<file path="src/rtl/ram_port_arbiter.sv">
// Three-requester round-robin arbiter in front of a single synchronous RAM port.
// Grants are registered; read data returns two cycles after the grant.
module ram_port_arbiter #(
  parameter int DATA_WIDTH = 8,
  parameter int ADDR_WIDTH = 16
) (
  input  logic                    clk,
  input  logic                    rst,
  input  logic                    arb_en,
  input  logic [2:0]              req,
  input  logic [2:0]              we,
  input  logic [3*ADDR_WIDTH-1:0] addr,
  input  logic [3*DATA_WIDTH-1:0] wdata,
  output logic [2:0]              ack,
  output logic [2:0]              rvalid,
  output logic [DATA_WIDTH-1:0]   rdata,
  output logic                    ram_we,
  output logic [ADDR_WIDTH-1:0]   ram_addr,
  output logic [DATA_WIDTH-1:0]   ram_din,
  input  logic [DATA_WIDTH-1:0]   ram_dout,
  output logic                    busy
);

  logic [1:0] ptr;
  logic [2:0] eligible;
  logic [2:0] rd_pend;
  logic [1:0] ord0, ord1, ord2;
  logic       grant_valid;
  logic [1:0] grant_id;

  // A requester whose ack is currently showing is masked so it cannot win twice in a row.
  assign eligible = req & ~ack & {3{arb_en}};

  always_comb begin
    ord0 = 2'd0;
    ord1 = 2'd1;
    ord2 = 2'd2;
    case (ptr)
      2'd1: begin ord0 = 2'd1; ord1 = 2'd2; ord2 = 2'd0; end
      2'd2: begin ord0 = 2'd2; ord1 = 2'd0; ord2 = 2'd1; end
      default: ;
    endcase
  end

  always_comb begin
    grant_valid = 1'b0;
    grant_id    = 2'd0;
    if (eligible[ord0]) begin
      grant_valid = 1'b1;
      grant_id    = ord0;
    end else if (eligible[ord1]) begin
      grant_valid = 1'b1;
      grant_id    = ord1;
    end else if (eligible[ord2]) begin
      grant_valid = 1'b1;
      grant_id    = ord2;
    end
  end

  // rd_pend tracks a read whose address is on the RAM port this cycle; its data lands next cycle.
  always_ff @(posedge clk or posedge rst) begin
    if (rst) begin
      ptr      <= 2'd0;
      ack      <= 3'b000;
      rd_pend  <= 3'b000;
      rvalid   <= 3'b000;
      ram_we   <= 1'b0;
      ram_addr <= '0;
      ram_din  <= '0;
    end else begin
      ack     <= 3'b000;
      rd_pend <= 3'b000;
      ram_we  <= 1'b0;
      rvalid  <= rd_pend;
      if (grant_valid) begin
        ack      <= 3'b001 << grant_id;
        ram_we   <= we[grant_id];
        ram_addr <= addr[grant_id*ADDR_WIDTH +: ADDR_WIDTH];
        ram_din  <= wdata[grant_id*DATA_WIDTH +: DATA_WIDTH];
        ptr      <= (grant_id == 2'd2) ? 2'd0 : grant_id + 2'd1;
        if (!we[grant_id]) begin
          rd_pend <= 3'b001 << grant_id;
        end
      end
    end
  end

  assign rdata = (|rvalid) ? ram_dout : '0;
  assign busy  = (|ack) | (|rd_pend);

endmodule

</file>
<file path="config.mk">
export PLATFORM = asap7
export DESIGN_NAME = ram_port_arbiter
export DESIGN_NICKNAME = d
export VERILOG_FILES = /design/src/rtl/ram_port_arbiter.sv
export SDC_FILE = /design/constraint.sdc
export NUM_CORES = 1
export LEC_CHECK = 0
export BUFFER_PORTS_ARGS = -buffer_cell BUFx2_ASAP7_75t_R
export CAP_MARGIN = 15
export CORE_MARGIN = 2.5
export CORE_UTILIZATION = 45
export CORNER = BC
export CTS_CLUSTER_DIAMETER = 50
export CTS_CLUSTER_SIZE = 30
export DETAILED_ROUTE_END_ITERATION = 7
export PLACE_DENSITY = 0.78
export SETUP_SLACK_MARGIN = 40.0
export SLEW_MARGIN = 10
export SYNTH_ARGS = -nofsm -noshare
export SYNTH_HDL_FRONTEND = slang
export SYNTH_SLANG_ARGS = --single-unit
</file>
<file path="constraint.sdc">
# times in ps, capacitances in fF
create_clock -name clk -period 370 [get_ports clk]
set_clock_uncertainty 10 [all_clocks]
set_input_delay 37 -clock clk [delete_from_list [all_inputs] [get_ports clk]]
set_output_delay 37 -clock clk [all_outputs]
set_load 2 [all_outputs]
</file>
# [Word level (Yosys, flattened, before mapping)]
# Cells that the tools add are included.
[totals] regBits=36 inputBits=89 wordCells=48
[classes] n_addsub=1 order_cmp=4 eq_ne=3 shift=3 n_mux=23 n_bitwise=4 n_reduce_logical=3
[op_table] cell="$shiftx 48x7->16" count=1
[op_table] cell="$shiftx 24x6->8" count=1
[op_table] cell="$lt 2x3->1 const B" count=4
[op_table] cell="$pmux 2 s2" count=3
[op_table] cell="$mux 3" count=3
[op_table] cell="$reduce_or 3->1" count=3
[op_table] cell="$bmux 1 s2" count=4
[op_table] cell="$mux 1" count=8
[op_table] cell="$mux 2" count=4
[op_table] cell="$mux 8" count=1
[op_table] cell="$and 3x3->3" count=2
[op_table] cell="$eq 2x2->1 const B" count=2
[op_table] cell="$not 3->3" count=1
[op_table] cell="$shl 1x2->3 const A" count=1
[op_table] cell="$add 2x1->2 const B" count=1
[op_table] cell="$eq 2x1->1 const B" count=1
[op_table] cell="$or 1x1->1" count=1

# [Logic depth before layout (Yosys ltp)]
# Gate-level depths: netlist of run 1.
[depth] word_depth=12 depth_mapped=7

# [Least setup slack after synthesis of run 1]
# OpenSTA, ideal clock, no wires.
[synth_timing] path_kind="register -> register" startpoint="register ack[0]" endpoint="register ram_addr[0]" setup_time_ps=14.8 arrival_ps=170.0 path_slack_ps=175.1 path_stages_with_launch=6 n_path_buf=1 period_less_slack_ps=194.9 cell_sequence="DFFASRHQNx1 -> AO32x1 -> NAND3x1 -> BUFx2 -> AO32x1 -> AO221x2"
[synth_via] elab_chain_len=9 word_cells_on_any_way=16 classes_between="shift: 1; mux: 12; bitwise: 3"
[synth_lines] element="start, declared" line="14" text="output logic [2:0] ack,"
[synth_lines] element="start signal, assigned" line="76" text="ack <= 3'b001 << grant_id;"
[synth_lines] element="$not 3->3 *" line="32" text="assign eligible = req & ~ack & {3{arb_en}};"
[synth_lines] element="$and 3x3->3 * (2 in a row)" line="32"
[synth_lines] element="$bmux 1 s2" line="54" text="end else if (eligible[ord2]) begin"
[synth_lines] element="$mux 1 (not written as such)" line="54"
[synth_lines] element="$mux 2" line="54"
[synth_lines] element="$mux 2" line="51" text="end else if (eligible[ord1]) begin"
[synth_lines] element="$mux 2" line="48" text="if (eligible[ord0]) begin"
[synth_lines] element="$shiftx 48x7->16" line="78" text="ram_addr <= addr[grant_id*ADDR_WIDTH +: ADDR_WIDTH];"
[synth_lines] element="end signal, assigned" line="78"
[synth_lines] element="end, declared" line="18" text="output logic [ADDR_WIDTH-1:0] ram_addr,"
# Mark *: on every way between the ends. The rest lies on a longest branch, timed or not. The select of a mux whose other input is x is not followed.
# A chain may end at the register's enable or synchronous reset.

# [Final worst setup path of run 1]
[layout_timing] startpoint="register ack[1]" endpoint="register ram_addr[13]"
# Same word-level chain as after synthesis.

==> summary.md, run 1 <==
| Metric | Value |
|---|---|
| IO Pins | `129` |
| Via/cell ratio | `6.43` |
| Area growth, synth to finish | `37.0%` |
| GR Util All Layers | `0.0664` |
| Min-delay src | `we[2]` |
| FF-to-FF End | `ram_addr[13]` |
| Total grt overflow | `0` |
| Final setup fails | `0` |
| Clock slew at reported path FFs | `24 ps` |
| Sink Count | `36` |
| Reg2Reg Setup Slack | `112 ps` |
| Setup bufs post-CTS | `0` |
| Post-route DRC | `0` |
| Area of the multi-input gates | `15.3 um2` |
| DRT iter0 DRCs | `between 150 and 200` |
| Worst-case clock buffer depth | `2` |
| Storage element area | `13.6 um2` |
| Finished layout cell area | `44.7 um2` |
| Layout net count | `480` |
| Initial Utilization | `0.478` |
| DRT antenna net count | `0` |
| Relative slew slack | `0.283` |
| Share of cells above drive strength 1 | `0.526` |
| Port bufs | `128` |
| Synth Instances | `232` |
| Largest net degree at the start of global routing | `37` |
| Setup TNS | `0 ps` |
| Inserted Clock Buffers | `5` |
| FP Rows | `30` |
| Placed cell count | `438` |
| Post-CTS sizing | `0` |
| Fill count | `400` |
| H-tree depth | `2` |
| RSZ-0062 raised after global routing | `no` |
| Worst stage delay on the critical path | `about 66 ps` |
| Dpl cell area | `43.5 um2` |
| Worst Tran Pin Value | `229 ps` |
| Worst reg2reg startpoint | `ack[1]` |
| Worst setup EP type | `flop` |
| Ys flop type | `DFFASRHQNx1` |
| DR WL/cell | `2.28 um` |
| Mean Syn Cell Area | `0.141 um2` |
| Die area | `approximately 180 um2` |
| Routed wire length | `1030 um` |
| Pins Over Slew Limit | `0` |
| Clock root cell | `BUFx2` |
| Slowest CP cell | `OR3x1` |
| TritonCTS clock tree | `built` |
| Gpl congestion | `0.509` |
| Hold worst-path end | `rd_pend[2]` |
| Status | `finished, final reports clean` |
| Power density over cell area | `10600 nW/um2` |
| Number of global-route vias before repair | `2813` |
| Leak | `0.0201 uW` |
| Mapped Area | `32.6 um2` |
| Critical path class | `reg2reg` |
| #FFs+latches synth | `36` |
| Worst min path class | `in2reg` |
| Die height | `around 14 um` |
| Seq/Total Area, Yosys | `0.419` |
| Max Clock Freq | `3880 MHz` |
| Hold path depth | `3` |
| Core Util, Final | `0.654` |
| Total chip power | `475 uW` |
| Synth cell types | `29` |
| First-pass GRT wire length | `about 1500 um` |
| Tcrit/Tclk final | `0.697` |
| Core area | `around 68 um2` |
| Hold Fails Final Rpt | `0` |
| Vias | `2907` |
| Max FO, Critical Path | `27` |
| Antenna fix cells | `0` |
| Required time of the worst setup path | `385 ps` |
| HPWL Detailed | `830 um` |
| Async set-reset flop share out of synthesis | `1.00` |
| Clock Latency Late Sink | `between 30 and 40 ps` |
| Reg2Reg Depth | `5` |
| Drt pass-1 iters | `4` |
| DIE WIDTH | `13.5 um` |
| # Max-Cap Violations | `0` |
| Fin crit period | `258 ps` |
| Non-filler cells, final | `452` |
| Crit path DAT | `between 200 and 300 ps` |
| Startpoint types | `flop` |
| CP cell instances | `AND3x4 > OR3x1 > BUFx3 > NOR2x1 > AO221x2` |
| Yosys Warn Count | `1` |
| Worst IR Drop VDD | `between 2 and 3 mV` |
cells by family after synthesis:
family,after synthesis,share of synthesized area
AND/OR/NAND/NOR,78,0.230
buffers and inverters,60,0.112
AO/OA/AOI/OAI,56,0.233
flip-flops,36,0.419
XOR/XNOR,1,0.00492
other,1,0.00134
power breakdown:
| group | internal [uW] | leakage, uW | switching, uW |
|---|---|---|---|
| logic | 104 | 0.0155 | 97.2 |
| registers | 157 | 0.00404 | 26.0 |
| clock network | 41.3 | 0.000538 | 48.9 |
| total | 303 | 0.0201 | 172 |
synth_stat cells (2+ instances only):
cell	instances	share of area
AND2x2	35	0.094
AND3x1	3	0.0081
AND4x1	2	0.0063
AO221x1	5	0.022
AO221x2	19	0.093
AO32x1	27	0.097
BUFx2	7	0.016
BUFx3	4	0.011
BUFx4f	2	0.0072
BUFx6f	5	0.022
DFFASRHQNx1	36	0.42
INVx1	42	0.056
NAND3x1	3	0.015
NOR2x1	26	0.070
OR3x1	2	0.0054
critical path, delay by kind of cell (launching register included):
family	cells	cell delay, ps
flops	1	56
buf+inv	1	43
compound gates	1	17
simple gates	3	113
layout make-up:
class	instances	share of cell area
tie cells	36	0.0353
repair buffers	135	0.221
clock inverters	1	0.00163
flip-flops and latches	36	0.306
clock buffers	7	0.0150
well taps	60	0.0392
multi-input cells	135	0.341
inverters	42	0.0411
sequential cells by signal, summed over array words and instances (netlist names):
| name | flops |
|---|---|
| rvalid | 3 |
| ack | 3 |
| ram_addr | 16 |
| rd_pend | 3 |
| ptr | 2 |
| ram_din | 8 |
| ram_we | 1 |
placed cells by master, fill, tap and decap left out, drive strengths merged, types with 2 or more instances in the layout:
cell	count
AND2	35
AO221	24
NOR2	27
NAND3	3
DFFASRHQN	36
OR3	2
AO32	27
AND3	5
TIEHI	36
AND4	3
BUF	142
INV	43
per-stage QoR:
step / worst slack (ps) / hold WS (ps)
after detailed placement: 111 / 24.0
after global routing: 101 / 0.0622
after global placement: 112 / 24.0
final: 112 / 2.07
after floorplan: 175 / 22.7
after CTS: 111 / 0.779
worst max path at each step:
stage	start	endpoint	slack (ps)	cells past startpoint
floorplan	ack[0]	ram_addr[0]	175	5
global placement	arb_en	ram_addr[15]	112	6
detailed placement	arb_en	ram_din[3]	111	6
CTS	ack[1]	ram_addr[13]	111	5
global route	ack[1]	ram_din[0]	101	5
finish	ack[1]	ram_addr[13]	112	5
what timing repair did:
action	in CTS	in global routing
hold buffers	2	4
setup endpoints to repair	0	0
endpoints found under the hold margin	2	4
routing by layer:
metal | wire [um] | vias to the layer above | track usage
M4 | 193 | 80 | 0.0531
M5 | 95 | 0 | 0.0319
M6 | 0 | 0 | 0
M1 | - | 1094 | -
M3 | 429 | 271 | 0.120
M2 | 310 | 1462 | 0.124
M7 | 0 | - | 0
(Power assumes the default switching activity.)
==> run 2, diff against run 1 <==
- clock period: 370 -> 270 ps (I/O delays scaled with it)
==> run 2 against run 1 <==
Against the previous run:
- final cell count grew 6.6%
- non-clock buffer count up 30
- setup slack lost 64 ps
- die area unchanged
- sequential power rose by 35%
- global-route usage increased by 0.34 points
- power up 48%
- core utilization is 3.7 points higher
- clock power rose by 77%
- critical endpoint is now ram_addr[14]
==> summary.md, run 2 (synthesis gave the netlist of run 1 again) <==
| Metric | Value |
|---|---|
| Port bufs | `128 (unchanged)` |
| Sink Count | `36 (unchanged)` |
| DR WL/cell | `2.26 um (-0.67%)` |
| Biggest register | `ram_addr` |
| Share of cells above drive strength 1 | `0.559 (+0.0337)` |
| Inserted Clock Buffers | `5 (unchanged)` |
| Fin worst setup slack | `47.8 ps (-64.3 ps)` |
| GR Util All Layers | `0.0699 (+0.00343)` |
| Max FO, Critical Path | `14 (-48%)` |
| Required time of the worst setup path | `286 ps (-99 ps)` |
| FP Rows | `30 (unchanged)` |
| TritonCTS clock tree | `built` |
| Comb pwr share | `0.419 (-0.006)` |
| Leak | `0.0219 uW (+9.2%)` |
| Fin crit period | `222 ps (-35.7 ps)` |
| Layout net count | `510 (+6.3%)` |
| Clock slew at reported path FFs | `25 ps (about the same)` |
| Hold Fails Final Rpt | `0 (unchanged)` |
| Clock Power Share | `0.229 (+0.039)` |
| IO Pins | `129 (unchanged)` |
| Startpoint types | `flop` |
| Via/cell ratio | `6.43 (about the same)` |
| Status | `finished, final reports clean` |
| Largest register FFs | `16 (unchanged)` |
| DIE WIDTH | `13.5 um (unchanged)` |
| DRT iter0 DRCs | `177 (+4.1%)` |
| # Max-Cap Violations | `0 (unchanged)` |
| Commonest non-fill, non-tap cells in the layout | `BUFx2, INVx1, DFFASRHQNx1, TIEHIx1, AND2x2` |
| Area growth, synth to finish | `44.8%` |
| Vias | `3100 (+6.6%)` |
| HPWL Detailed | `847 um (+2.0%)` |
| Sequential Power Share | `0.353 (-0.032)` |
| Relative slew slack | `0.592 (+0.309)` |
| Clock root cell | `BUFx2` |
| Post-CTS sizing | `0 (unchanged)` |
| Net switching power | `241 uW (+40%)` |
| RSZ-0062 raised after global routing | `no` |
| Core area | `68.2 um2 (unchanged)` |
| Post-route DRC | `0 (unchanged)` |
| Initial Utilization | `0.478 (unchanged)` |
| Die area | `183 um2 (unchanged)` |
| Antenna fix cells | `0 (unchanged)` |
| Routed wire length | `1090 um (+5.9%)` |
| Switching share of power | `0.344 (-0.0189)` |
| H-tree depth | `2 (unchanged)` |
| Finished layout cell area | `47.2 um2 (+5.7%)` |
| P_int | `460 uW (+52%)` |
| Crit path DAT | `238 ps (-35 ps)` |
| First-pass GRT wire length | `1600 um (+4.4%)` |
| Worst IR Drop VDD | `3.81 mV (+37%)` |
| Clock Latency Late Sink | `38 ps (about the same)` |
| Largest net degree at the start of global routing | `32 (-14%)` |
| Number of global-route vias before repair | `2924 (+3.9%)` |
| Worst min path class | `in2reg` |
| Top flop regs | `ram_addr (16), ram_din (8)` |
| Worst-case clock buffer depth | `2 (unchanged)` |
| Worst setup EP type | `flop` |
| Total grt overflow | `0 (unchanged)` |
| Max Clock Freq | `4500 MHz (+16%)` |
| Most common cell after layout, fill and taps aside | `BUFx2` |
| Die height | `13.5 um (unchanged)` |
| Pins Over Slew Limit | `0 (unchanged)` |
| CP cell instances | `AO32x1 > NAND3x1 > BUFx3 > AO32x1 > AO221x2` |
| DRT antenna net count | `0 (unchanged)` |
| Worst stage delay on the critical path | `54 ps (-12 ps)` |
| Gpl congestion | `0.549 (+8.0%)` |
| Setup WS pre-CTS | `48.1 ps (-63.2 ps)` |
| Worst Tran Pin Value | `131 ps (-98.9 ps)` |
| Final setup fails | `0 (unchanged)` |
| Dpl cell area | `43.7 um2 (+0.60%)` |
| Power density over cell area | `14800 nW/um2 (+40%)` |
| Worst path most repeated cell | `AO32x1` |
| Setup TNS | `0 ps (unchanged)` |
| Critical path class | `reg2reg` |
| Drt pass-1 iters | `4 (unchanged)` |
| Tcrit/Tclk final | `0.823 (+0.126)` |
| Slowest CP cell | `DFFASRHQNx1` |
run 2: changes by cell type in the layout (fill, tap and decap cells not counted):
cell | before | now
BUFx8 | 0 | 1
BUFx3 | 1 | 7
BUFx12 | 1 | 2
BUFx2 | 140 | 163
INVx3 | 1 | 0
run 2: what timing repair did:
item	4_1_cts	5_1_grt
hold buffers	30	0
setup endpoints to repair	0	14
setup buffers	0	3
endpoints found under the hold margin	37	0
run 2: final timing paths:
path,startpoint,end,slack (ps),cells past startpoint
setup reg to reg,ack[0],ram_addr[14],48,5
hold reg to reg,rd_pend[0],rvalid[0],24,1
setup / recovery,ack[0],ram_addr[14],48,5
hold / removal,wdata[6],ram_din[6],3,3
min in group asynchronous,rst,ram_addr[12],10,3
max in group asynchronous,rst,ram_addr[3],170,4
run 2: layer usage:
metal / GRT usage / wire length [um] / vias up
M1: - / - / 1154
M2: 0.133 / 337 / 1549
M3: 0.120 / 440 / 312
M4: 0.0518 / 200 / 85
M5: 0.0432 / 114 / 0
M6: 0 / 0 / 0
M7: 0 / 0 / -
run 2: layout make-up:
| cell class | count | area [um2] |
|---|---|---|
| Clock buffer | 8 | 1.01 |
| Fill cell | 385 | 21.0 |
| Inverter | 42 | 1.84 |
| Multi-Input combinational cell | 135 | 15.3 |
| Sequential cell | 36 | 13.6 |
| Tap cell | 60 | 1.75 |
| Tie cell | 36 | 1.57 |
| Timing Repair Buffer | 165 | 12.1 |
run 2: worst max-delay path, delay by kind of cell, from the launching register on:
family | cells | cell delay, ps
compound gates | 3 | 76
buf+inv | 1 | 29
flops | 1 | 54
simple gates | 1 | 35
run 2: through the flow:
stage / cells / hold WS (ps) / util / power (uW)
floorplan: 267 / 12.7 / - / 448
global placement: 441 / 23.5 / 0.641 / 531
detailed placement: 441 / 24.8 / 0.641 / 533
CTS: 479 / 2.17 / 0.688 / 700
global route: 482 / 0.726 / 0.692 / 727
finish: 482 / 2.76 / 0.692 / 701
run 2: power by group through the flow:
stage / Combinational [uW] / Sequential (uW) / Clock, uW
detailed placement: 279 / 254 / 0
floorplan: 199 / 248 / 0
global placement: 277 / 254 / 0
finish: 293 / 247 / 160
CTS: 289 / 250 / 160
global route: 309 / 250 / 168
==> run 3, diff against run 2 <==
- clock period: 270 -> 225 ps (I/O delays scaled with it)
==> run 3 against run 2 <==
Against the previous run:
- wire length rose by 15%
- highest routed layer unchanged
- die area did not move
- largest cell class unchanged
- final area grew 14%
- critical path depth unchanged
- power is 32% higher
- combinational power increased by 48%
- critical endpoint is now busy
- flip-flop and latch count did not move
==> summary.md, run 3 (synthesis gave the netlist of run 1 again) <==
| Metric | Value |
|---|---|
| Status | `finished, final reports clean` |
| Required time of the worst setup path | `193 ps (-93 ps)` |
| Setup WS pre-CTS | `24.8 ps (-23.3 ps)` |
| Max FO, Critical Path | `4 (-10)` |
| First-pass GRT wire length | `1800 um (+12%)` |
| Die area | `183 um2 (unchanged)` |
| Crit path DAT | `166 ps (-72 ps)` |
| Commonest non-fill, non-tap cells in the layout | `BUFx2, INVx1, DFFASRHQNx1, TIEHIx1, AND2x2` |
| Vias | `3426 (+11%)` |
| Hold Fails Final Rpt | `0 (unchanged)` |
| CP cell instances | `BUFx3 > AND4x1 > AND3x1 > INVx1 > BUFx3` |
| Fill count | `317 (-18%)` |
| DRT iter0 DRCs | `154 (-13%)` |
| Relative slew slack | `0.730 (+0.138)` |
| HPWL Detailed | `867 um (+2.3%)` |
| Antenna fix cells | `0 (unchanged)` |
| Number of global-route vias before repair | `3202 (+9.5%)` |
| Critical path class | `reg2out` |
| Die height | `13.5 um (unchanged)` |
| Drt pass-1 iters | `4 (unchanged)` |
| Tcrit/Tclk final | `0.882` |
| M3 routed WL | `564 um (+28%)` |
| Startpoint types | `flop` |
| Worst-case clock buffer depth | `2 (unchanged)` |
| DR WL/cell | `2.37 um (+4.7%)` |
| Port bufs | `128 (unchanged)` |
| Slowest CP cell | `DFFASRHQNx1` |
| Via/cell ratio | `6.45 (+0.32%)` |
| Fin worst setup slack | `26.6 ps (-21.2 ps)` |
| Share of cells above drive strength 1 | `0.628 (+0.0692)` |
| Leak | `0.0281 uW (+28%)` |
| Area growth, synth to finish | `64.3%` |
| Setup TNS | `0 ps (unchanged)` |
| Core area | `68.2 um2 (unchanged)` |
| Sink Count | `36 (unchanged)` |
| Biggest register | `ram_addr` |
| DRT antenna net count | `0 (unchanged)` |
| Inserted Clock Buffers | `5 (unchanged)` |
| IO Pins | `129 (unchanged)` |
| Worst IR Drop VDD | `4.45 mV (+17%)` |
| Largest register FFs | `16 (unchanged)` |
| Clock slew at reported path FFs | `24 ps (about the same)` |
| FP Rows | `30 (unchanged)` |
| Pins Over Slew Limit | `0 (unchanged)` |
| Max Clock Freq | `between 5000 and 6000 MHz` |
| H-tree depth | `2 (unchanged)` |
| Length of routed wiring on M2 | `391 um (+16%)` |
| Worst setup EP type | `primary output` |
| Worst stage delay on the critical path | `51 ps (-3 ps)` |
| Worst path most repeated cell | `BUFx3` |
| Placed cell count | `447 (+1.4%)` |
| Reg2Reg Depth | `6 (+1)` |
| Non-filler cells, final | `531 (+10%)` |
| Worst path buffer plus inverter count | `3 (+2)` |
| DIE WIDTH | `13.5 um (unchanged)` |
| Layout net count | `559 (+9.6%)` |
| Worst min path class | `in2reg` |
| Area of the multi-input gates | `17.1 um2 (+12%)` |
| Gpl congestion | `0.535 (-2.6%)` |
| GR Util All Layers | `0.0794 (+0.00954)` |
| Top flop regs | `ram_addr (16), ram_din (8)` |
| TritonCTS clock tree | `built` |
| Hold path depth | `4 (+1)` |
| RSZ-0062 raised after global routing | `yes` |
| Worst Tran Pin Value | `86.5 ps (-44.1 ps)` |
| Initial Utilization | `0.478 (unchanged)` |
| Power density over cell area | `17200 nW/um2 (+16%)` |
| Clock Latency Late Sink | `38 ps (about the same)` |
| # Max-Cap Violations | `0 (unchanged)` |
| Storage element area | `13.6 um2 (unchanged)` |
| Fin crit period | `198 ps` |
| Final setup fails | `0 (unchanged)` |
| Largest net degree at the start of global routing | `37 (+16%)` |
| Critical path's top delay family | `flip-flops` |
| Total grt overflow | `0 (unchanged)` |
| Routed wire length | `1260 um (+15%)` |
| Most common cell after layout, fill and taps aside | `BUFx2` |
| M4 wire len | `195 um (-2.5%)` |
| Post-route DRC | `0 (unchanged)` |
| CP Depth | `5 (unchanged)` |
| Clock root cell | `BUFx2` |
## run 3: cell count changes in the layout (fill, tap and decap cells not counted), sizes merged
cell and change:
BUF +43, NOR3 +3, NOR2 +3
## run 3: what timing repair did
item	CTS	global route
setup buffers	12	4
hold buffers	39	10
pin swaps	16	21
hold endpoints to repair	41	9
resized for setup	45	10
endpoints found under the setup margin	37	38
gates cloned	11	0
## run 3: routing by layer
metal,global-route usage,part of all wire
M7,0,0
M6,0,0
M5,0.0452,0.086
M4,0.0486,0.15
M3,0.147,0.45
M2,0.152,0.31
## run 3: worst paths after layout
| kind | start | to | slack, ps |
|---|---|---|---|
| worst max-delay path | ack[0] | busy | 27 |
| worst min-delay path | we[2] | rd_pend[2] | 0.6 |
| worst max register to register | ack[1] | ram_addr[15] | 29 |
| worst min register to register | rd_pend[2] | rvalid[2] | 24 |
| max in group asynchronous | rst | rvalid[1] | 172 |
| min in group asynchronous | rst | ram_addr[15] | 10 |
## run 3: cell type report
class / count / area share
Tie cell: 36 / 0.0294
Tap cell: 60 / 0.0327
Inverter: 42 / 0.0346
Timing Repair Buffer: 208 / 0.311
Sequential cell: 36 / 0.255
Clock buffer: 8 / 0.0188
Multi-Input combinational cell: 141 / 0.319
## run 3: tightest hold or removal path: stages
cell,delay [ps]
BUFx2,10
BUFx2,12
OR4x1,12
INVx1,6
## run 3: power by group
group	leakage (uW)	internal [uW]	switching [uW]
Clock	0.000826	110	81.2
Combinational	0.0232	233	200
Sequential	0.00404	258	41.3
Total	0.0281	600	323
## run 3: metrics by stage
| step | area (um2) | total power, uW | hold slack [ps] | util |
|---|---|---|---|---|
| after floorplan | 34.2 | 538 | 8.25 | - |
| after global placement | 44.3 | 644 | 22.2 | 0.650 |
| after detailed placement | 44.3 | 648 | 22.1 | 0.650 |
| after CTS | 52.0 | 906 | 0.233 | 0.762 |
| after global routing | 53.6 | 951 | -0.0353 | 0.785 |
| final | 53.6 | 923 | 0.621 | 0.785 |
